## config.mk

```make
export PLATFORM = ihp-sg13g2
export DESIGN_NAME = clk_div_stb
export DESIGN_NICKNAME = d
export VERILOG_FILES = /design/src/rtl/clk_div_stb.sv
export SDC_FILE = /design/constraint.sdc
export NUM_CORES = 1
export LEC_CHECK = 0
export BUFFER_PORTS_ARGS = -buffer_cell sg13g2_buf_2
export CAP_MARGIN = 20
export CORE_AREA = 17 17 80 83
export DETAILED_ROUTE_END_ITERATION = 10
export DIE_AREA = 0 0 97 100
export SYNTH_ARGS = -nofsm -noshare
export SYNTH_HDL_FRONTEND = slang
export SYNTH_SLANG_ARGS = --single-unit
```

## constraint.sdc

```tcl
create_clock -name i_clk -period 1.2 [get_ports i_clk]
set_input_delay 0.12 -clock i_clk [delete_from_list [all_inputs] [get_ports i_clk]]
set_output_delay 0.12 -clock i_clk [all_outputs]
set_load 0.005 [all_outputs]
```

## src/rtl/clk_div_stb.sv

```systemverilog
// rtl/clk_div_stb.sv - 8-bit bit-period prescaler with restart; sel 0 gives a 256-clock period
module clk_div_stb (
    input  logic       i_clk,
    input  logic       i_rst_n,
    input  logic       i_restart,
    input  logic [7:0] i_sel_div,
    output logic       o_stb
);
    logic [7:0] r_cnt;

    assign o_stb = (r_cnt == i_sel_div);

    always_ff @(posedge i_clk or negedge i_rst_n) begin
        if (!i_rst_n) begin
            r_cnt <= 8'd1;
        end else if (i_restart || o_stb) begin
            r_cnt <= 8'd1;
        end else begin
            r_cnt <= r_cnt + 8'd1;
        end
    end
endmodule

```

==> results of run 1 <==
-- metal layers --
metal   part of all wire  GRT usage  wire length [um]
Metal4            0.0024          0                 3
Metal2              0.48     0.0543               606
Metal5                 0          0                 0
Metal3              0.52     0.0342               662
-- path summary, 6_finish.rpt --
path,from,to,slack (ns),cells after the start
worst max-delay path,r_cnt[2],r_cnt[1],0.15,5
worst max register to register,r_cnt[2],r_cnt[1],0.15,5
min in group i_clk,r_cnt[0],r_cnt[0],0.31,1
worst min register to register,r_cnt[0],r_cnt[0],0.31,1
worst min-delay path,i_rst_n,r_cnt[4],0.22,1
max in group asynchronous,i_rst_n,r_cnt[0],0.95,1
-- cell families after synthesis --
group | count (synthesis) | share of synthesized area
AO/OA/AOI/OAI | 3 | 0.0406
XOR/XNOR | 13 | 0.235
buffers and inverters | 2 | 0.0248
flip-flops | 8 | 0.488
AND/OR/NAND/NOR | 19 | 0.212
-- cells in the mapped netlist (all sizes together) --
| cell | number |
|---|---|
| dfrbpq | 8 |
| and2 | 1 |
| xor2 | 5 |
| o21ai | 2 |
| or3 | 1 |
| buf | 1 |
| xnor2 | 8 |
| nand4 | 4 |
| nand3 | 1 |
| a21oi | 1 |
| nor3 | 1 |
| inv | 1 |
| nor2b | 2 |
| nand2 | 2 |
| nor2 | 7 |
-- layout make-up --
class	count	area, sq um
Inverter	1	5.44
Timing Repair Buffer	12	107
Sequential cell	8	392
Clock buffer	3	27.2
Multi-Input combinational cell	35	392
Fill cell	266	2850
-- stage by stage --
stage | hold slack (ns) | util
floorplan | 0.217 | -
global placement | 0.301 | 0.238
detailed placement | 0.302 | 0.238
CTS | 0.228 | 0.245
global route | 0.234 | 0.245
finish | 0.224 | 0.245
-- worst max-delay path: cells and delay by family (launching register included) --
kind / cells / cell delay, ns
buffers and inverters: 1 / 0.18
XOR/XNOR: 1 / 0.12
AND/OR/NAND/NOR: 2 / 0.25
AO/OA/AOI/OAI: 1 / 0.13
flip-flops: 1 / 0.26
-- cells in the final DEF, fill, tap and decap left out --
cell,instances
o21ai_1,2
nand2_1,2
nand3_1,1
and2_1,1
xor2_1,5
a21oi_2,1
nand4_1,4
dfrbpq_1,8
buf_1,1
xnor2_1,8
buf_2,14
or3_1,1
nor2_1,7
nor3_1,1
inv_1,1
nor2b_1,1
nor2b_2,1
-- where the power goes --
part	internal (mW)	switching, mW	total, mW
clock	0.0494	0.0569	0.107
combinational	0.0253	0.0198	0.0452
sequential	0.372	0.00920	0.381
total	0.447	0.0860	0.533
==> summary.txt, run 1 <==
Yosys
  • Syn Nets: 56
  • Synth unique cells: 16
  • Sequential share of the synthesized area: 0.488
  • Mean Syn Cell Area: about 18 sq um
  • Largest area contributor in the netlist: dfrbpq_1
  • Top cell type's share of synthesized area: 0.488
  • Cells after Synth: 45
  • Netlist Area Pre-Place: ~800 sq um
  • Yosys reg bits: 8
  • Synth warn: 1
  • Top post-synthesis cells by area: dfrbpq_1 49%, xnor2_1 14%, xor2_1 9.0%, nor2_1 6.3%, nand4_1 5.4%

Detailed routing
  • Wire per inst: about 22 um
  • Via count: ~350
  • Drt total wl: around 1.3 mm
  • Pre-antenna DRT Iters: 3
  • Antenna Violating Nets Remaining: 0
  • DR iter-0 viols: 32
  • DR DRC count: 0
  • Vias per inst: about 5.9

Setup path
  • Worst Path Max Fanout: 8
  • Crit Path Class: reg -> reg
  • CP required: ~1.2 ns
  • Max stage delay cell, worst path: dfrbpq_1
  • Critical path endpoint category: register
  • Crit-path cells: xnor2_1, nand4_1, o21ai_1, buf_1, nor3_1
  • Startpoint class of the critical path: register
  • Slowest Stage Delay on Critical Path: 0.26 ns
  • CP arrival: ~1.1 ns

Layout
  • Share of cells above drive strength 1: 0.271
  • Nets: 72
  • Area Growth Syn to Fin: 14.9%
  • Antenna cell count: 0
  • Final instance area: 924 sq um
  • Finished Layout Cells: 59
  • Largest register by flop count: r_cnt
  • Top Registers: r_cnt x8
  • Max reg flops: 8

Outcome
  • Status: completed

Global routing
  • Number of global-route vias before repair: about 370
  • First-pass GRT wire length: roughly 2.2 mm
  • GRT Residual Overflow: 0
  • Initial antenna violation count: 0
  • GRT Total Usage: 0.0214
  • Pin count of the biggest net entering global routing: 9

Clock tree
  • H-tree level count: 1
  • CTS tree: built
  • Root Driver: buf_2
  • Insertion delay to the later sink of the worst-skew pair: around 0.15 ns
  • Setup repair bufs after CTS: 0
  • Post-cts sizing count: 0
  • CTS Hold Bufs: 0
  • CTS max path bufs: 2
  • Clock sink count: 8
  • CTS Buf Count: 3
  • Clk pin slew, worst setup/hold paths: approximately 0.050 ns

Timing
  • Final setup violation count: 0
  • Achievable clock frequency: about 950 MHz
  • Period utilization: 0.878
  • Final Hold Viols: 0
  • Final Max Slew Viols: 0
  • Minimum clock period: 1.05 ns
  • Clock skew: about 0.0012 ns
  • RSZ-0062 raised after global routing: false
  • Max-fanout violation count: 0
  • TNS Setup: 0 ns
  • Measured slew at the worst slew-check pin: ~0.16 ns
  • Final worst slack: 0.147 ns
  • Relative slew slack: 0.937

Floorplan
  • Die area: 9700 sq um
  • Die width: 97 um
  • Initial core utilization: 0.213
  • Io pins: 12
  • Chip height: 100 um
  • Row cnt: 16
  • Well-tap cell count: 0
  • Core area: roughly 3800 sq um

Run
  • Max-cap viol count: 0

Pwr
  • LEAKAGE: between 150 and 200 nW
  • Cell Pwr Density: about 580 nW/um^2
  • Worst IR Drop VDD: roughly 1600 uV
  • Final Total Pwr: 0.533 mW

Hold path
  • Worst Hold Class: in -> async

Placement
  • Area post-placement: between 800 and 900 sq um
  • Detailed Place HPWL: around 1.0 mm
  • Routability cong.: 0.436
  • Dpl cells: 56
  • I/O Buffers: 11
  • DP Worst Slack: approximately 0.17 ns
(Power assumes the default switching activity.)
==> run 2: changes to the inputs <==
- clock period: 1.2 -> 1.13 ns (I/O delays scaled with it)
==> summary.txt, run 2 (synthesized netlist as in run 1, its figures left out) <==
Setup path
  • Worst Path Max Fanout: 5
  • Crit-path cells: xnor2_1, nand4_1, buf_2, nor2_1, buf_2
  • CP bufs+invs: 2
  • Startpoint class of the critical path: register
  • Cell family with most CP delay: flip-flops
  • CP arrival: about 0.87 ns
  • Max stage delay cell, worst path: dfrbpq_1
  • Slowest Stage Delay on Critical Path: 0.25 ns
  • CP required: 1.02 ns
  • Crit Path Class: reg -> out
  • Worst path most repeated cell: buf_2
  • Critical path endpoint category: primary output

Global routing
  • GRT Total Usage: 0.0238
  • Pin count of the biggest net entering global routing: 9
  • Initial antenna violation count: 0
  • GRT Residual Overflow: 0
  • Number of global-route vias before repair: approximately 370
  • First-pass GRT wire length: 2.33 mm

Layout
  • Finished Layout Cells: between 60 and 70
  • Leading cell type in the layout, fill and taps excluded: buf_2
  • Most frequent cells in the layout: 16 x buf_2, 8 x xnor2_1, 8 x dfrbpq_1, 7 x nor2_1, 5 x xor2_1
  • Largest register by flop count: r_cnt
  • Area Growth Syn to Fin: 17.2%
  • Antenna cell count: 0
  • Top Registers: r_cnt x8
  • Share of cells above drive strength 1: 0.295
  • Max reg flops: 8
  • Nets: 74

Pwr
  • Cell Pwr Density: 606 nW/um^2
  • Worst IR Drop VDD: about 2800 uV
  • LEAKAGE: roughly 180 nW

Timing
  • Minimum clock period: 0.982 ns
  • TNS Setup: 0 ns
  • Measured slew at the worst slew-check pin: approximately 0.16 ns
  • Relative slew slack: 0.938
  • Clock skew: between 0.003 and 0.004 ns
  • Final worst slack: approximately 0.15 ns
  • Max-fanout violation count: 0
  • Achievable clock frequency: ~1000 MHz
  • RSZ-0062 raised after global routing: false
  • Period utilization: 0.869
  • Final Hold Viols: 0
  • Final Max Slew Viols: 0
  • Final setup violation count: 0

Detailed routing
  • DR DRC count: 0
  • Via count: 349
  • Wire per inst: 23.1 um
  • Drt total wl: approximately 1.4 mm
  • Antenna Violating Nets Remaining: 0
  • Pre-antenna DRT Iters: 4
  • DR iter-0 viols: 16
  • Vias per inst: roughly 5.7

Run
  • Max-cap viol count: 0

Floorplan
  • Core area: 3770 sq um
  • Well-tap cell count: 0
  • Io pins: 12
  • Initial core utilization: 0.213
  • Chip height: roughly 100 um
  • Row cnt: 16
  • Die area: around 9700 sq um
  • Die width: 97 um

Clock tree
  • CTS max path bufs: 2
  • CTS Buf Count: 3
  • Clk pin slew, worst setup/hold paths: 0.05 ns
  • Clock sink count: 8
  • Insertion delay to the later sink of the worst-skew pair: 0.15 ns
  • CTS Hold Bufs: 0
  • Root Driver: buf_2
  • CTS tree: built
  • H-tree level count: 1

Placement
  • Dpl cells: 57
  • I/O Buffers: 11
  • DP Worst Slack: 0.0504 ns
  • Routability cong.: ~0.44
  • Detailed Place HPWL: 1.17 mm

Hold path
  • Worst Hold Class: in -> async

Outcome
  • Status: completed
## run 2: per-layer routing
layer,wire (um),vias up,global-route usage
Metal1,-,188,-
Metal2,729,157,0.0645
Metal3,665,4,0.0353
Metal4,15,0,0
Metal5,0,-,0
## run 2: cell type report
type | instances | area (sq um)
repair buffers | 14 | 125
inverters | 1 | 5.44
clock buffers | 3 | 27.2
fillers | 261 | 2830
multi-input cells | 35 | 392
flip-flops and latches | 8 | 392
## run 2: timing repair
| action | in CTS | in global routing |
|---|---|---|
| setup buffers | 0 | 1 |
| resized for setup | 0 | 1 |
| setup endpoints to repair | 0 | 8 |
| endpoints found under the hold margin | 0 | 0 |
## run 2: final timing paths
path | startpoint | to | slack, ns | cells past startpoint
max | r_cnt[3] | o_stb | 0.15 | 5
max reg2reg | r_cnt[3] | r_cnt[1] | 0.15 | 6
min in group i_clk | i_restart | r_cnt[7] | 0.27 | 5
min | i_rst_n | r_cnt[2] | 0.22 | 1
max in group asynchronous | i_rst_n | r_cnt[3] | 0.89 | 1
min reg2reg | r_cnt[0] | r_cnt[0] | 0.32 | 1
## run 2: worst reg2reg max path: cells and delay by family, from the launching register on
family,cells,stage delay (ns)
buffers and inverters,2,0.26
DFF,1,0.25
and+or+nand+nor,2,0.16
xor gates and xnor gates,1,0.12
AOI/OAI and AO/OA,1,0.10
## run 2: power by group
part | internal (mW) | switching (mW) | total [mW]
registers | 0.395 | 0.00687 | 0.402
logic | 0.0290 | 0.0259 | 0.0549
clock network | 0.0525 | 0.0611 | 0.114
## run 2: through the flow
| step | instance area (sq um) | utilization | hold WS [ns] | power (mW) |
|---|---|---|---|---|
| after floorplan | 804 | - | 0.210 | 0.438 |
| after global placement | 904 | 0.239 | 0.295 | 0.459 |
| after detailed placement | 904 | 0.239 | 0.311 | 0.461 |
| after CTS | 931 | 0.247 | 0.218 | 0.573 |
| after global routing | 942 | 0.250 | 0.217 | 0.594 |
| final | 942 | 0.250 | 0.216 | 0.571 |
